File: config.mk
export PLATFORM = asap7
export DESIGN_NAME = stack_arbiter
export DESIGN_NICKNAME = d
export VERILOG_FILES = /design/src/rtl/stack_arb_pkg.sv /design/src/rtl/rr_arbiter.sv /design/src/rtl/stack_arbiter.sv
export SDC_FILE = /design/constraint.sdc
export NUM_CORES = 1
export LEC_CHECK = 0
export BUFFER_PORTS_ARGS = -buffer_cell BUFx2_ASAP7_75t_R
export CAP_MARGIN = 0
export CORE_ASPECT_RATIO = 1.2
export CORE_MARGIN = 1.5
export CORE_UTILIZATION = 35
export CORNER = BC
export DETAILED_ROUTE_END_ITERATION = 16
export GPL_TIMING_DRIVEN = 1
export HOLD_SLACK_MARGIN = 10.0
export PLACE_DENSITY_LB_ADDON = 0.3
export REMOVE_ABC_BUFFERS = 1
export SLEW_MARGIN = 40
export SYNTH_ARGS = -nofsm -noshare
export SYNTH_HDL_FRONTEND = slang
export SYNTH_SLANG_ARGS = --single-unit
File: constraint.sdc
# times in ps, capacitances in fF
create_clock -name clk -period 320 [get_ports clk]
set_clock_uncertainty 15 [all_clocks]
set_input_delay 16 -clock clk [delete_from_list [all_inputs] [get_ports clk]]
set_output_delay 16 -clock clk [all_outputs]
set_load 5 [all_outputs]
File: src/rtl/stack_arb_pkg.sv
// Shared types and constants for the stack arbiter.
package stack_arb_pkg;

    // Encoding of req_op bits
    localparam logic OP_PUSH = 1'b0;
    localparam logic OP_POP  = 1'b1;

    // Widest requester id a stored response can carry (up to 256 requesters)
    localparam int RSP_ID_W = 8;

    // Lock ownership of the shared stack
    typedef enum logic {
        UNLOCKED = 1'b0,
        LOCKED   = 1'b1
    } lock_state_t;

    // What the arbiter remembers about the op it accepted last cycle
    typedef struct packed {
        logic [RSP_ID_W-1:0] id;
        logic                err;
        logic                pop;
    } rsp_t;

endpackage

File: src/rtl/rr_arbiter.sv
// Combinational round-robin picker: first eligible bit at or after rr_ptr_i.
module rr_arbiter #(
    parameter int N     = 4,
    parameter int IDX_W = $clog2(N)
) (
    input  logic [N-1:0]     eligible_i,
    input  logic [IDX_W-1:0] rr_ptr_i,
    output logic [N-1:0]     grant_o,
    output logic [IDX_W-1:0] grant_idx_o,
    output logic             grant_valid_o
);

    // Walk the requesters starting at the pointer, wrapping at N, and keep the first hit
    always_comb begin
        int               idx;
        logic [IDX_W-1:0] idx_sel;
        grant_o       = '0;
        grant_idx_o   = '0;
        grant_valid_o = 1'b0;
        idx           = 0;
        idx_sel       = '0;
        for (int k = 0; k < N; k++) begin
            idx = int'(rr_ptr_i) + k;
            if (idx >= N) begin
                idx = idx - N;
            end
            idx_sel = IDX_W'(idx);
            if (!grant_valid_o && eligible_i[idx_sel]) begin
                grant_valid_o    = 1'b1;
                grant_o[idx_sel] = 1'b1;
                grant_idx_o      = idx_sel;
            end
        end
    end

endmodule

File: src/rtl/stack_arbiter.sv
// Shares one stack between NUM_REQ requesters: one op per cycle, round-robin,
// response one cycle later, optional per-requester lock with idle timeout.
module stack_arbiter
    import stack_arb_pkg::*;
#(
    parameter int NUM_REQ      = 4,
    parameter int WORD_LEN     = 8,
    parameter int LOCK_TIMEOUT = 16,
    parameter int ID_W         = $clog2(NUM_REQ)
) (
    input  logic                         clk,
    input  logic                         rstn,
    input  logic [NUM_REQ-1:0]           req_valid,
    input  logic [NUM_REQ-1:0]           req_op,
    input  logic [NUM_REQ-1:0]           req_lock,
    input  logic [NUM_REQ*WORD_LEN-1:0]  req_data,
    output logic [NUM_REQ-1:0]           req_ready,
    output logic                         rsp_valid,
    output logic [ID_W-1:0]              rsp_id,
    output logic                         rsp_err,
    output logic [WORD_LEN-1:0]          rsp_data,
    output logic                         lock_timeout,
    output logic                         stk_push,
    output logic                         stk_pop,
    output logic [WORD_LEN-1:0]          stk_data_in,
    input  logic [WORD_LEN-1:0]          stk_data_out,
    input  logic                         stk_full,
    input  logic                         stk_empty
);

    localparam int CNT_W = $clog2(LOCK_TIMEOUT) + 1;

    logic [NUM_REQ-1:0]  eligible;
    logic [NUM_REQ-1:0]  grant;
    logic [ID_W-1:0]     grant_idx;
    logic                grant_valid;

    logic                sel_op;
    logic                sel_lock;
    logic [WORD_LEN-1:0] sel_data;
    logic                do_push;
    logic                do_pop;
    logic                reject;

    logic [ID_W-1:0]     rr_ptr_q;
    logic [ID_W-1:0]     rr_ptr_d;
    logic                rsp_valid_q;
    rsp_t                rsp_q;

    lock_state_t         state_q;
    logic [ID_W-1:0]     owner_q;
    logic [CNT_W-1:0]    idle_cnt_q;
    logic                lock_timeout_q;

    // While locked only the owner competes; nobody is eligible during reset
    always_comb begin
        eligible = '0;
        if (rstn) begin
            if (state_q == LOCKED) begin
                eligible[owner_q] = req_valid[owner_q];
            end else begin
                eligible = req_valid;
            end
        end
    end

    rr_arbiter #(
        .N     (NUM_REQ),
        .IDX_W (ID_W)
    ) u_rr_arbiter (
        .eligible_i    (eligible),
        .rr_ptr_i      (rr_ptr_q),
        .grant_o       (grant),
        .grant_idx_o   (grant_idx),
        .grant_valid_o (grant_valid)
    );

    // Pick out the winner's op and decide whether the stack can take it
    always_comb begin
        sel_op   = OP_PUSH;
        sel_lock = 1'b0;
        sel_data = '0;
        do_push  = 1'b0;
        do_pop   = 1'b0;
        reject   = 1'b0;
        for (int i = 0; i < NUM_REQ; i++) begin
            if (grant[i]) begin
                sel_op   = req_op[i];
                sel_lock = req_lock[i];
                sel_data = req_data[i*WORD_LEN +: WORD_LEN];
            end
        end
        if (grant_valid) begin
            if (sel_op == OP_PUSH) begin
                if (!stk_full) begin
                    do_push = 1'b1;
                end else begin
                    reject = 1'b1;
                end
            end else begin
                if (!stk_empty) begin
                    do_pop = 1'b1;
                end else begin
                    reject = 1'b1;
                end
            end
        end
    end

    // Pointer moves just past the winner, wrapping explicitly at NUM_REQ
    always_comb begin
        rr_ptr_d = rr_ptr_q;
        if (grant_valid) begin
            if (grant_idx == ID_W'(NUM_REQ - 1)) begin
                rr_ptr_d = '0;
            end else begin
                rr_ptr_d = grant_idx + ID_W'(1);
            end
        end
    end

    // Remember the accepted op so its response goes out next cycle
    always_ff @(posedge clk) begin
        if (!rstn) begin
            rr_ptr_q    <= '0;
            rsp_valid_q <= 1'b0;
            rsp_q       <= '0;
        end else begin
            rr_ptr_q    <= rr_ptr_d;
            rsp_valid_q <= grant_valid;
            rsp_q.id    <= RSP_ID_W'(grant_idx);
            rsp_q.err   <= reject;
            rsp_q.pop   <= do_pop;
        end
    end

    // Lock ownership: taken on a locking op, dropped on a non-locking owner op or after too long idle
    always_ff @(posedge clk) begin
        if (!rstn) begin
            state_q        <= UNLOCKED;
            owner_q        <= '0;
            idle_cnt_q     <= '0;
            lock_timeout_q <= 1'b0;
        end else begin
            lock_timeout_q <= 1'b0;
            case (state_q)
                UNLOCKED: begin
                    idle_cnt_q <= '0;
                    if (grant_valid && sel_lock) begin
                        state_q <= LOCKED;
                        owner_q <= grant_idx;
                    end
                end
                LOCKED: begin
                    if (grant_valid) begin
                        idle_cnt_q <= '0;
                        if (!sel_lock) begin
                            state_q <= UNLOCKED;
                        end
                    end else if (idle_cnt_q == CNT_W'(LOCK_TIMEOUT - 1)) begin
                        state_q        <= UNLOCKED;
                        idle_cnt_q     <= '0;
                        lock_timeout_q <= 1'b1;
                    end else begin
                        idle_cnt_q <= idle_cnt_q + CNT_W'(1);
                    end
                end
                default: begin
                    state_q <= UNLOCKED;
                end
            endcase
        end
    end

    // Narrow the stored response id back to the port width
    always_comb begin
        rsp_id = '0;
        for (int i = 0; i < NUM_REQ; i++) begin
            if (rsp_q.id == RSP_ID_W'(i)) begin
                rsp_id = ID_W'(i);
            end
        end
    end

    assign req_ready    = grant;
    assign stk_push     = do_push;
    assign stk_pop      = do_pop;
    assign stk_data_in  = do_push ? sel_data : '0;
    assign rsp_valid    = rsp_valid_q;
    assign rsp_err      = rsp_q.err;
    assign rsp_data     = (rstn && rsp_q.pop) ? stk_data_out : '0;
    assign lock_timeout = lock_timeout_q;

endmodule

Word-level counts from Yosys, hierarchy flattened
Index checks and enable logic that the tools add are counted.
{"block": "word_totals", "out_inout_bits": 27, "ff_bits": 22, "elab_cells": 134, "input_bits": 56}
{"block": "op_classes", "eq_ne": 5, "order_cmp": 14, "addsub": 9, "bitwise": 6, "n_reduce_logical": 16, "n_mux": 74}
{"op": "8-bit two-way mux", "count": 6}
{"op": "1-bit two-way mux", "count": 37}
{"op": "4-bit two-way mux", "count": 6}
{"op": "2-bit two-way mux", "count": 11}
{"op": "8-bit by 2-bit equality test with 1-bit output, second input constant", "count": 2}
{"op": "2-bit by 3-bit < comparator with 1-bit output, second input constant", "count": 5}
{"op": "4-bit bitwise OR", "count": 3}
{"op": "1-bit binary-select mux with 2-bit select", "count": 5}
{"op": "1-bit demux with 2-bit select", "count": 5}
{"op": "2-bit by 1-bit greater-or-equal comparator with 1-bit output, second input constant", "count": 5}
{"op": "1-bit logical AND", "count": 10}
{"op": "5-bit two-way mux", "count": 2}
{"op": "5-bit one-hot mux with 2 select lines", "count": 1}
{"op": "3-bit greater-or-equal comparator, second input constant", "count": 3}
{"op": "8-bit by 1-bit equality test with 1-bit output, second input constant", "count": 1}
{"op": "2-bit by 1-bit subtractor with 2-bit output, second input constant", "count": 4}
{"op": "2-bit by 2-bit adder with 3-bit output, second input constant", "count": 2}
{"op": "5-bit by 1-bit adder with 5-bit output, second input constant", "count": 1}
{"op": "5-bit by 4-bit equality test with 1-bit output, second input constant", "count": 1}
{"op": "4-bit bitwise AND", "count": 1}
{"op": "2-bit AND reduction", "count": 2}
{"op": "2-bit by 1-bit adder with 3-bit output, second input constant", "count": 1}
{"op": "2-bit by 3-bit greater-or-equal comparator with 1-bit output, second input constant", "count": 1}
{"op": "1-bit logical NOT", "count": 3}
{"op": "5 further kinds", "count": 6}

Logic depth before layout (Yosys ltp)
Gate-level depths: netlist of the first run.
{"block": "depth", "depth_word": 26, "ltp_mapped": 10, "mapped_depth_nobuf": 7}

Modules after synthesis
Synthesis of the first run repeated with hierarchy kept, for this count alone.
{"block": "unflattened", "hier_cells": 205, "hier_area_um2": 22.249}
{"module": "stack_arbiter", "cells_each": 176, "area_each_um2": 19.012, "seq_area_each_um2": 4.666, "n_inst": 1}
{"module": "rr_arbiter", "cells_each": 29, "area_each_um2": 3.237, "seq_area_each_um2": 0.000, "n_inst": 1}

Worst setup path before layout of the first run
OpenSTA, ideal clock, no wires.
{"block": "synth_path", "path_type": "register to output", "from": "reg state_q", "to": "out stk_data_in[0]", "arrival_ps": 237.6, "stages_incl_launch_ff": 9, "t_required_ps": 289.0, "path_buffers": 1, "path_slack_ps": 51.4, "path_cell_list": "DFFHQNx1 > AO21x2 > AND3x2 > AO32x1 > AOI221x1 > AOI221x1 > AND4x1 > BUFx6f > OA21x2"}
{"block": "synth_between", "elab_chain_len": 21, "elab_cells_between_ends": 38, "classes_between": "mux: 29; bitwise: 3; reduce/logical: 6"}
{"item": "start: declaration", "line_no": "stack_arbiter.sv:50", "text": "lock_state_t state_q;"}
{"item": "start signal: assignment", "line_no": "stack_arbiter.sv:140", "text": "state_q <= UNLOCKED;"}
{"item": "start signal: assignment", "line_no": "stack_arbiter.sv:150", "text": "state_q <= LOCKED;"}
{"item": "start signal: assignment", "line_no": "stack_arbiter.sv:158", "text": "state_q <= UNLOCKED;"}
{"item": "4-bit two-way mux *", "line_no": "stack_arbiter.sv:59", "text": "if (state_q == LOCKED) begin"}
{"item": "4-bit two-way mux *", "line_no": "stack_arbiter.sv:58", "text": "if (rstn) begin"}
{"item": "1-bit binary-select mux with 2-bit select", "line_no": "rr_arbiter.sv:28", "text": "if (!grant_valid_o && eligible_i[idx_sel]) begin"}
{"item": "1-bit two-way mux (implied by the code)", "line_no": "rr_arbiter.sv:28"}
{"item": "1-bit two-way mux", "line_no": "rr_arbiter.sv:28"}
{"item": "1-bit logical NOT", "line_no": "rr_arbiter.sv:28"}
{"item": "1-bit logical AND", "line_no": "rr_arbiter.sv:28"}
{"item": "1-bit two-way mux", "line_no": "rr_arbiter.sv:28"}
{"item": "(+3 left out)"}
{"item": "1-bit logical NOT", "line_no": "rr_arbiter.sv:28"}
{"item": "1-bit logical AND", "line_no": "rr_arbiter.sv:28"}
{"item": "4-bit two-way mux", "line_no": "rr_arbiter.sv:28"}
{"item": "1-bit two-way mux (4 in a row)", "line_no": "stack_arbiter.sv:87", "text": "if (grant[i]) begin"}
{"item": "1-bit two-way mux", "line_no": "stack_arbiter.sv:94", "text": "if (sel_op == OP_PUSH) begin"}
{"item": "1-bit two-way mux *", "line_no": "stack_arbiter.sv:93", "text": "if (grant_valid) begin"}
{"item": "via stk_push", "line_no": "stack_arbiter.sv:23", "text": "output logic stk_push,"}
{"item": "8-bit two-way mux *", "line_no": "stack_arbiter.sv:188", "text": "assign stk_data_in = do_push ? sel_data : '0;"}
{"item": "end: declaration", "line_no": "stack_arbiter.sv:25", "text": "output logic [WORD_LEN-1:0] stk_data_in,"}
Mark *: on every way through the listed nets, which the timed path passes. The rest lies on a longest branch. The select of a mux whose other input is x is not followed.

Final worst setup path of the first run
{"block": "layout_path", "from": "reg state_q", "to": "out stk_data_in[5]"}
{"block": "layout_between", "elab_chain_len": 21, "elab_cells_between_ends": 38, "classes_between": "mux: 29; bitwise: 3; reduce/logical: 6"}
{"item": "4-bit two-way mux *", "line_no": "stack_arbiter.sv:59"}
{"item": "4-bit two-way mux *", "line_no": "stack_arbiter.sv:58"}
{"item": "1-bit binary-select mux with 2-bit select", "line_no": "rr_arbiter.sv:28"}
{"item": "1-bit two-way mux (implied by the code)", "line_no": "rr_arbiter.sv:28"}
{"item": "1-bit two-way mux", "line_no": "rr_arbiter.sv:28"}
{"item": "1-bit logical NOT", "line_no": "rr_arbiter.sv:28"}
{"item": "1-bit logical AND", "line_no": "rr_arbiter.sv:28"}
{"item": "1-bit two-way mux", "line_no": "rr_arbiter.sv:28"}
{"item": "(+2 left out)"}
{"item": "1-bit two-way mux", "line_no": "rr_arbiter.sv:28"}
{"item": "1-bit logical NOT", "line_no": "rr_arbiter.sv:28"}
{"item": "1-bit logical AND", "line_no": "rr_arbiter.sv:28"}
{"item": "4-bit two-way mux", "line_no": "rr_arbiter.sv:28"}
{"item": "1-bit two-way mux (4 in a row)", "line_no": "stack_arbiter.sv:87"}
{"item": "1-bit two-way mux", "line_no": "stack_arbiter.sv:94"}
{"item": "1-bit two-way mux", "line_no": "stack_arbiter.sv:93"}
{"item": "8-bit two-way mux *", "line_no": "stack_arbiter.sv:188"}
Every way passes the cells marked *; elsewhere a longest branch is shown, timed or not. The select of a mux whose other input is x is not followed.

==> results.py, run 1 <==
metrics = {
    "cts": {
        "htreeDepth": 1,
        "cts_tree": "built",
        "cts_sinks": 16,
        "cts_buffers": 3,
        "clk_path_buf_depth": 2,
        "insertion_delay_ps": 31,
        "path_clk_slew_ps": 19,
        "clock-root-buffer": "BUFx2",
    },
    "synthesis": {
        "async_reset_ff_share_pct": 0,
        "netlist_area_sq_um": 18.94,
        "synth-main-ff-cell": "DFFHQNx1",
        "synth_top_area_share_pct": 24.63,
        "ys.warnings.count": 1,
        "synth_xor_area_share_pct": 0.8468,
        "synth-compound-area-share_pct": 37.49,
        "synthAdderAreaFrac_pct": 0,
        "seq_area_frac_synth_pct": 24.63,
        "synth_cells": 158,
        "synthDistinctLibCells": 30,
        "ys_ff_latch": 16,
        "yosysMostFrequentCell": "AND3x1",
        "synth_common_cells": "AND3x1, INVx1, DFFHQNx1, OA21x2, AO222x2",
        "yosysTopAreaCell": "DFFHQNx1",
        "synth_comb_area_leader": "compound AO/OA/AOI/OAI gates",
        "synth-simple-area-share_pct": 26.71,
        "avgSynthCellArea_sq_um": 0.1199,
        "synth_area_leaders": "DFFHQNx1, AND3x1, AO222x2",
    },
    "worst_setup_path": {
        "crit_path_frequent_cell": "AOI221x1",
        "rrSetupSlack_ps": 59,
        "crit_arrival_ps": 279,
        "path_cells": "AO21x2 > AND3x2 > AO32x1 > AOI221x1 > AOI221x1 > AND4x1 > OA21x2 > BUFx2",
        "crit_required_ps": 289,
        "critPathSlowestCell": "DFFHQNx2",
        "rr_startpoint": "state_q$_SDFF_PN0_",
        "worstPathMaxFanout": 9,
        "startpoint": "state_q$_SDFF_PN0_",
        "cp-end-kind": "primary output",
        "critPathMaxStageDelay_ps": 53,
        "start_kind": "flip-flop",
        "crit_type": "flip-flop to primary output",
    },
    "timing": {
        "tightest_slew_ps": 68.78,
        "rsz0062_at_grt": "false",
        "finalHoldViolations": 0,
        "tns_ps": 0,
        "maxSlewHeadroom_pct": 78.51,
        "post-route-min-period_ps": 309.8,
        "setup_viol": 0,
        "max_freq_ghz": 3.228,
        "maxSlewViolCount": 0,
        "fin_crit_sh_pct": 96.81,
    },
    "grt": {
        "grt_pass1_vias": 1840,
        "grt_use_total_pct": 6.211,
        "grt_max_degree": 25,
        "grt.overflow.total": 0,
        "grt_pass1_wl_um": 877,
    },
    "detailed_routing": {
        "wire_per_inst_um": 1.864,
        "drt-total-wl_um": 563,
        "vias_per_cell": 6.288,
        "dr.pass1.iters": 4,
        "detail-route-antenna-nets": 0,
        "m4WireLength_um": 102,
        "drt_iter0_drc": 68,
        "wl_m2_um": 182,
        "post-route-drc-count": 0,
        "via_count": 1899,
        "routed-wl-m3_um": 250,
    },
    "placement": {
        "postPlaceCellArea_sq_um": 25.75,
        "dp_hpwl_um": 471.1,
        "port_buffers": 82,
        "dpl.cell_count": 289,
        "place_congestion": 0.6133,
    },
    "finish": {
        "diodes": 0,
        "stdcell_count": 302,
        "drive_above_1_share_pct": 56.97,
        "areaGrowthSynthToFinish_pct": 41.03,
        "finish.utilization_pct": 50.95,
        "stdcell_area_sq_um": 26.71,
        "final_nets": 302,
    },
    "floorplan": {
        "row_count": 29,
        "start_util_pct": 36.12,
        "die_w_um": 9.715,
        "core_region_area_sq_um": 52.43,
        "chipHeight_um": 11.06,
        "pin_count": 83,
        "dieArea_sq_um": 107.4,
    },
    "power_and_ir_drop": {
        "power_leakage_nw": 16.08,
        "finalPower_mw": 0.4399,
        "ir_drop_mv": 2.888,
        "powerDensity_nw_per_um2": 16470,
    },
    "job": {
        "max_cap_violations": 0,
    },
    "min_path": {
        "hold_path_class": "input port to flip-flop",
        "hp-start": "stk_empty",
    },
    "outcome": {
        "outcome": "finished clean",
    },
}
[logic make-up (layout without fill, tap and decap cells)]
kind of cell	after synthesis	in the layout
AO/OA/AOI/OAI	56	56
XOR/XNOR	1	1
buffers and inverters	30	116
flip-flops	16	16
AND/OR/NAND/NOR	55	55
[sequential cells by signal (all words and copies together) (netlist names)]
| signal | flops |
|---|---|
| rr_ptr_q | 2 |
| rsp_err | 1 |
| state_q | 1 |
| owner_q | 2 |
| lock_timeout | 1 |
| rsp_valid | 1 |
| rsp_q | 3 |
| idle_cnt_q | 5 |
[what timing repair did]
item / CTS / global route
resized for setup: 0 / 1
endpoints found under the hold margin: 6 / 0
hold buffers: 10 / 0
endpoints found under the setup margin: 0 / 8
setup buffers: 0 / 0
[cells in the final DEF (no fill, tap or decap)]
| cell type | Yosys | layout |
|---|---|---|
| DFFHQNx1 | 16 | 15 |
| AO33x2 | 1 | 1 |
| AO222x2 | 8 | 8 |
| AOI21x1 | 7 | 7 |
| BUFx2 | 7 | 95 |
| AND2x2 | 7 | 7 |
| OR3x1 | 3 | 3 |
| NAND3x1 | 2 | 2 |
| AND3x2 | 1 | 1 |
| INVx1 | 17 | 17 |
| BUFx3 | 3 | 4 |
| AO32x2 | 1 | 1 |
| AO22x1 | 2 | 2 |
| OA211x2 | 2 | 2 |
| OR2x2 | 2 | 2 |
| AO32x1 | 2 | 2 |
| AO221x2 | 1 | 1 |
| AND4x1 | 6 | 6 |
| XOR2x2 | 1 | 1 |
| OA21x2 | 12 | 12 |
| AOI221x1 | 2 | 2 |
| AOI211x1 | 2 | 2 |
| AOI22x1 | 2 | 2 |
| DFFHQNx2 | 0 | 1 |
| OAI21x1 | 2 | 2 |
| AO21x2 | 3 | 3 |
| NAND2x1 | 7 | 7 |
| AND3x1 | 27 | 27 |
| AO21x1 | 7 | 7 |
| AO221x1 | 2 | 2 |
[metrics by stage]
stage / hold slack [ps] / worst slack, ps
floorplan: -4.266 / -12.60
global placement: 11.00 / 45.40
detailed placement: 11.45 / 45.84
CTS: 10.33 / 6.431
global route: 11.33 / 0.6493
finish: 10.77 / 10.20
[final timing paths]
kind / cells after the start / endpoint
max: 8 / stk_data_in[5]
min: 5 / rsp_q[0]$_SDFF_PN0_
max reg2reg: 8 / owner_q[1]$_SDFFE_PN0P_
min reg2reg: 1 / lock_timeout$_SDFF_PP0_
[layout make-up]
cell class,count,area [sq um]
Tap cell,58,1.691
Sequential cell,16,4.680
Timing Repair Buffer,96,7.057
Inverter,17,0.7436
Clock buffer,3,0.2187
Fill cell,305,25.72
Multi-Input combinational cell,112,12.32
[power breakdown]
part           leakage [nW]  internal (mW)  switching (mW)
Clock                 0.130         0.0128          0.0220
Combinational          13.3          0.120           0.155
Sequential             2.61          0.110          0.0201
Total                  16.1          0.243           0.197
[worst max-delay path, delay by kind of cell, from the launching register on]
family,cells,cell delay (ps)
AO/OA/AOI/OAI,5,103
buffers and inverters,1,19
flip-flops,1,52
AND/OR/NAND/NOR,2,69
[per-layer routing]
metal  vias to the layer above  share of wire [%]  track usage, %
M7                           -                  0               0
M5                           0                5.0           2.166
M3                         155                 44           11.96
M6                           0                  0               0
M1                         768                  -               -
M2                         943                 32           11.15
M4                          33                 18           5.224
Note: power is estimated with default switching activity, not from simulation.
==> run 2, diff against run 1 <==
MAX_ROUTING_LAYER = M5   (was default)
==> results.py, run 2 (same netlist as run 1, synthesis figures left out) <==
metrics = {
    "outcome": {
        "outcome": "finished clean",
    },
    "finish": {
        "seqCellArea_sq_um": 4.680,
        "diodes": 0,
        "final_common_cell": "BUFx2",
        "drive_above_1_share_pct": 57.32,
        "multiInputGateArea_sq_um": 12.32,
        "largestRegisters": "idle_cnt_q (5), rsp_q (3)",
        "stdcell_area_sq_um": 26.90,
        "final_cell_mix": "BUFx2, AND3x1, INVx1, DFFHQNx1, OA21x2",
        "final_nets": 303,
        "fill_cells": 294,
        "largest_reg_flops": 5,
        "regMostFlops": "idle_cnt_q",
        "finish.utilization_pct": 51.31,
        "areaGrowthSynthToFinish_pct": 42.04,
    },
    "job": {
        "max_cap_violations": 0,
    },
    "power_and_ir_drop": {
        "finalPower_mw": 0.4513,
        "ir_drop_mv": 2.852,
        "power_leakage_nw": 16.22,
        "powerDensity_nw_per_um2": 16780,
    },
    "cts": {
        "insertion_delay_ps": 32,
        "post-cts-setup-buffers": 0,
        "htreeDepth": 1,
        "cts_buffers": 3,
        "clock-root-buffer": "BUFx2",
        "cts_sinks": 16,
        "path_clk_slew_ps": 20,
        "clk_path_buf_depth": 2,
        "cts_tree": "built",
    },
    "timing": {
        "maxSlewHeadroom_pct": 78.99,
        "finalHoldViolations": 0,
        "post-route-min-period_ps": 309.7,
        "maxSlewViolCount": 0,
        "hold_slack_ps": 13.61,
        "tightest_slew_ps": 67.23,
        "fin_crit_sh_pct": 96.79,
        "setup_viol": 0,
        "max_freq_ghz": 3.229,
        "tns_ps": 0,
        "rsz0062_at_grt": "false",
    },
    "floorplan": {
        "start_util_pct": 36.12,
        "pin_count": 83,
        "dieArea_sq_um": 107.4,
        "chipHeight_um": 11.06,
        "die_w_um": 9.715,
        "row_count": 29,
        "core_region_area_sq_um": 52.43,
    },
    "detailed_routing": {
        "routed-wl-m3_um": 248,
        "detail-route-antenna-nets": 0,
        "dr.pass1.iters": 4,
        "drt-total-wl_um": 561,
        "vias_per_cell": 6.336,
        "drt_iter0_drc": 35,
        "wire_per_inst_um": 1.845,
        "via_count": 1926,
        "m4WireLength_um": 80,
        "post-route-drc-count": 0,
        "wl_m2_um": 205,
    },
    "worst_setup_path": {
        "worstPathMaxFanout": 9,
        "critPathSlowestCell": "DFFHQNx2",
        "crit_type": "flip-flop to primary output",
        "critPathMaxStageDelay_ps": 53,
        "start_kind": "flip-flop",
        "crit_path_frequent_cell": "AOI221x1",
        "cp-end-kind": "primary output",
        "path_cells": "AO21x2 > AND3x2 > AO32x1 > AOI221x1 > AOI221x1 > AND4x1 > OA21x2 > BUFx2",
        "crit_required_ps": 289,
        "crit_arrival_ps": 279,
    },
    "grt": {
        "grt_use_total_pct": 8.083,
        "grt_pass1_vias": 1892,
        "grt.overflow.total": 0,
        "grt_pass1_wl_um": 873,
        "grt_max_degree": 25,
    },
    "placement": {
        "dp_hpwl_um": 468,
        "port_buffers": 82,
        "postPlaceCellArea_sq_um": 25.75,
        "place_congestion": 0.6820,
    },
    "min_path": {
        "hold_path_class": "input port to flip-flop",
    },
}
[run 2: worst paths after layout]
path                                          startpoint                       to  slack (ps)  cells past startpoint
worst max-delay path                  state_q$_SDFF_PN0_           stk_data_in[3]          10                      8
worst min-delay path                        req_valid[3]      rsp_q[3]$_SDFF_PN0_          14                      4
worst max register to register        state_q$_SDFF_PN0_  owner_q[1]$_SDFFE_PN0P_          61                      8
worst min register to register  idle_cnt_q[4]$_SDFF_PP0_  lock_timeout$_SDFF_PP0_          21                      1
[run 2: stage by stage]
stage          worst slack (ps)  instances
3_3_place_gp              45.18        289
3_5_place_dp              46.53        289
2_1_floorplan            -12.60        145
6_report                  10.27        304
4_1_cts                   6.980        304
5_1_grt                  0.1415        304
[run 2: area by class of cell]
cell class	count	area share [%]
Clock buffer	4	1.247
Inverter	17	2.764
Multi-Input combinational cell	112	45.80
Sequential cell	16	17.40
Tap cell	58	6.287
Timing Repair Buffer	97	26.50
[run 2: critical path: cells and delay by family (launching register included)]
kind / cells / cell delay, ps
buffers and inverters: 1 / 19
AND/OR/NAND/NOR: 2 / 70
AO/OA/AOI/OAI: 5 / 102
flip-flops: 1 / 53
[run 2: what timing repair did]
action                                  4_1_cts  5_1_grt
resized for setup                             0        1
hold buffers                                 11        0
hold endpoints to repair                      7        0
endpoints found under the setup margin        0        8
[run 2: metal layers]
layer  up-vias  share of wire (%)  GRT usage, %
M2         976                 37         12.32
M4          31                 14         4.268
M6           0                  0             -
M1         771                  -             -
M7           -                  0             -
M5           0                4.6         2.088
M3         148                 44         11.76
[run 2: where the power goes]
part | internal (mW) | leakage [nW] | switching [mW]
sequential | 0.110 | 2.61 | 0.0206
clock | 0.0202 | 0.217 | 0.0238
combinational | 0.121 | 13.4 | 0.156
total | 0.251 | 16.2 | 0.200
==> run 3, diff against run 2 <==
ABC_AREA = 1   (was default)
ABC_CLOCK_PERIOD_IN_PS = 320   (was default)
==> results.py, run 3 <==
metrics = {
    "finish": {
        "largestRegisters": "idle_cnt_q (5), rsp_q (3)",
        "largest_reg_flops": 5,
        "stdcell_area_sq_um": 40.71,
        "diodes": 0,
        "multiInputGateArea_sq_um": 20.89,
        "fill_cells": 439,
        "regMostFlops": "idle_cnt_q",
        "areaGrowthSynthToFinish_pct": 43.55,
        "final_common_cell": "BUFx2",
        "seqCellArea_sq_um": 4.709,
        "drive_above_1_share_pct": 43.12,
        "final_cell_mix": "BUFx2, OAI21x1, BUFx3, INVx1, AND3x1",
        "final_nets": 435,
        "stdcell_count": 450,
    },
    "worst_setup_path": {
        "cp-end-kind": "primary output",
        "worstPathMaxFanout": 5,
        "crit_required_ps": 289,
        "start_kind": "flip-flop",
        "crit_arrival_ps": 317,
        "crit_type": "flip-flop to primary output",
        "reg2reg_to": "owner_q[0]$_SDFFE_PN0P_",
        "reg2reg_depth": 15,
        "rr_startpoint": "state_q$_SDFF_PN0_",
        "rrSetupSlack_ps": 16,
    },
    "synthesis": {
        "yosysMostFrequentCell": "OAI21x1",
        "async_reset_ff_share_pct": 0,
        "synth-main-ff-cell": "DFFHQNx1",
        "ys_ff_latch": 16,
        "synthDistinctLibCells": 28,
        "seq_area_frac_synth_pct": 16.45,
        "ys.warnings.count": 1,
        "avgSynthCellArea_sq_um": 0.1108,
        "synth_cells": 256,
        "synth_area_leaders": "OAI21x1, DFFHQNx1, AOI21x1",
        "netlist_area_sq_um": 28.36,
        "synth_top_area_share_pct": 19.33,
        "yosysTopAreaCell": "OAI21x1",
        "synth_common_cells": "OAI21x1, INVx1, AND3x1, AOI21x1, NOR2x1",
    },
    "grt": {
        "grt_pass1_wl_um": 1241,
        "grt.overflow.total": 0,
        "grt_max_degree": 13,
        "grt_use_total_pct": 8.505,
        "grt_pass1_vias": 2693,
    },
    "timing": {
        "hold_slack_ps": 11.23,
        "rsz0062_at_grt": "true",
        "maxSlewViolCount": 0,
        "post-route-min-period_ps": 348.4,
        "fin_crit_sh_pct": 108.9,
        "setup_viol": 10,
        "tightest_slew_ps": 44.39,
        "final.setup.worst_slack_ps": -28.42,
        "max_freq_ghz": 2.870,
        "finalHoldViolations": 0,
        "maxSlewHeadroom_pct": 86.13,
    },
    "placement": {
        "dpl.cell_count": 428,
        "place_congestion": 0.6512,
        "dp_hpwl_um": 666,
        "postPlaceCellArea_sq_um": 38.21,
        "port_buffers": 82,
    },
    "min_path": {
        "holdPathEnd": "owner_q[1]$_SDFFE_PN0P_",
        "hp-start": "req_lock[2]",
        "whs_path_depth": 6,
        "hold_path_class": "input port to flip-flop",
    },
    "detailed_routing": {
        "drt-total-wl_um": 759,
        "dr.pass1.iters": 6,
        "post-route-drc-count": 0,
        "via_count": 2613,
        "vias_per_cell": 5.807,
        "wire_per_inst_um": 1.687,
        "detail-route-antenna-nets": 0,
        "drt_iter0_drc": 44,
    },
    "floorplan": {
        "die_w_um": 11.22,
        "row_count": 36,
        "pin_count": 83,
        "core_region_area_sq_um": 79.26,
        "dieArea_sq_um": 144.3,
        "chipHeight_um": 12.86,
        "start_util_pct": 35.78,
    },
    "cts": {
        "clk_path_buf_depth": 2,
        "cts_sinks": 16,
        "insertion_delay_ps": 32,
        "path_clk_slew_ps": 20,
        "htreeDepth": 1,
        "clock-root-buffer": "BUFx2",
        "cts_buffers": 3,
        "cts_tree": "built",
    },
    "outcome": {
        "outcome": "complete, but fails checks",
        "violations": "setup timing",
    },
    "job": {
        "max_cap_violations": 0,
    },
}
run 3: repair_timing:
item | CTS | global route
resized for setup | 19 | 1
pin swaps | 13 | 5
hold buffers | 10 | 0
endpoints found under the setup margin | 10 | 14
endpoints found under the hold margin | 5 | 0
gates cloned | 1 | 0
setup buffers | 7 | 0
run 3: worst max-delay path: stages, from the launching register on:
cell and delay (ps):
DFFHQNx2 51, INVx2 16, OAI21x1 15, BUFx3 16, AOI21x1 9, OAI21x1 8
NAND2x1 19, NAND2x1 14, OAI21x1 13, AOI21x1 14, BUFx6f 17, NOR2x2 8
AOI21x1 18, NAND3x2 29, NOR3x1 14, BUFx3 21
run 3: how the worst max path moves through the flow:
| stage | depth (start not counted) | endpoint | from |
|---|---|---|---|
| 2_1_floorplan | 12 | stk_push | rr_ptr_q[0]$_SDFFE_PN0P_ |
| 3_3_place_gp | 13 | stk_data_in[4] | state_q$_SDFF_PN0_ |
| 3_5_place_dp | 13 | stk_data_in[2] | state_q$_SDFF_PN0_ |
| 4_1_cts | 14 | stk_data_in[2] | state_q$_SDFF_PN0_ |
| 5_1_grt | 15 | stk_data_in[2] | state_q$_SDFF_PN0_ |
| 6_report | 15 | stk_data_in[2] | state_q$_SDFF_PN0_ |
run 3: cell type report:
type | instances | share of cell area (%)
tap | 72 | 5.158
multi-input combinational | 183 | 51.33
timing repair buffer | 133 | 26.29
sequential | 16 | 11.57
clock buffer | 4 | 0.8238
inverter | 42 | 4.835
run 3: stage by stage:
step           TNS (ps)  util, %  setup slack [ps]
3_5_place_dp     -3.775    48.22            -1.749
2_1_floorplan     -1437        -            -96.30
6_report         -248.9    51.36            -28.42
5_1_grt          -379.8    51.36            -41.22
3_3_place_gp          0    48.22            0.7053
4_1_cts          -246.0    51.34            -28.24
run 3: logic make-up after synthesis:
group,synth area share [%]
and+or+nand+nor,34.76
AOI/OAI and AO/OA,36.30
buffers and inverters,11.93
DFF,16.45
xor gates and xnor gates,0.5656
run 3: routing by layer:
layer	global-route usage (%)	part of all wire, %	wire (um)	vias to the layer above
M1	-	-	-	1099
M2	12.49	35	262	1340
M3	13.54	48	364	135
M4	4.387	14	103	39
M5	1.365	3.8	29	0
M6	-	0	0	0
M7	-	0	0	-
Power of run 3 is not shown: default switching activity piles up to over one toggle a cycle in this logic, so the estimate is an artifact.
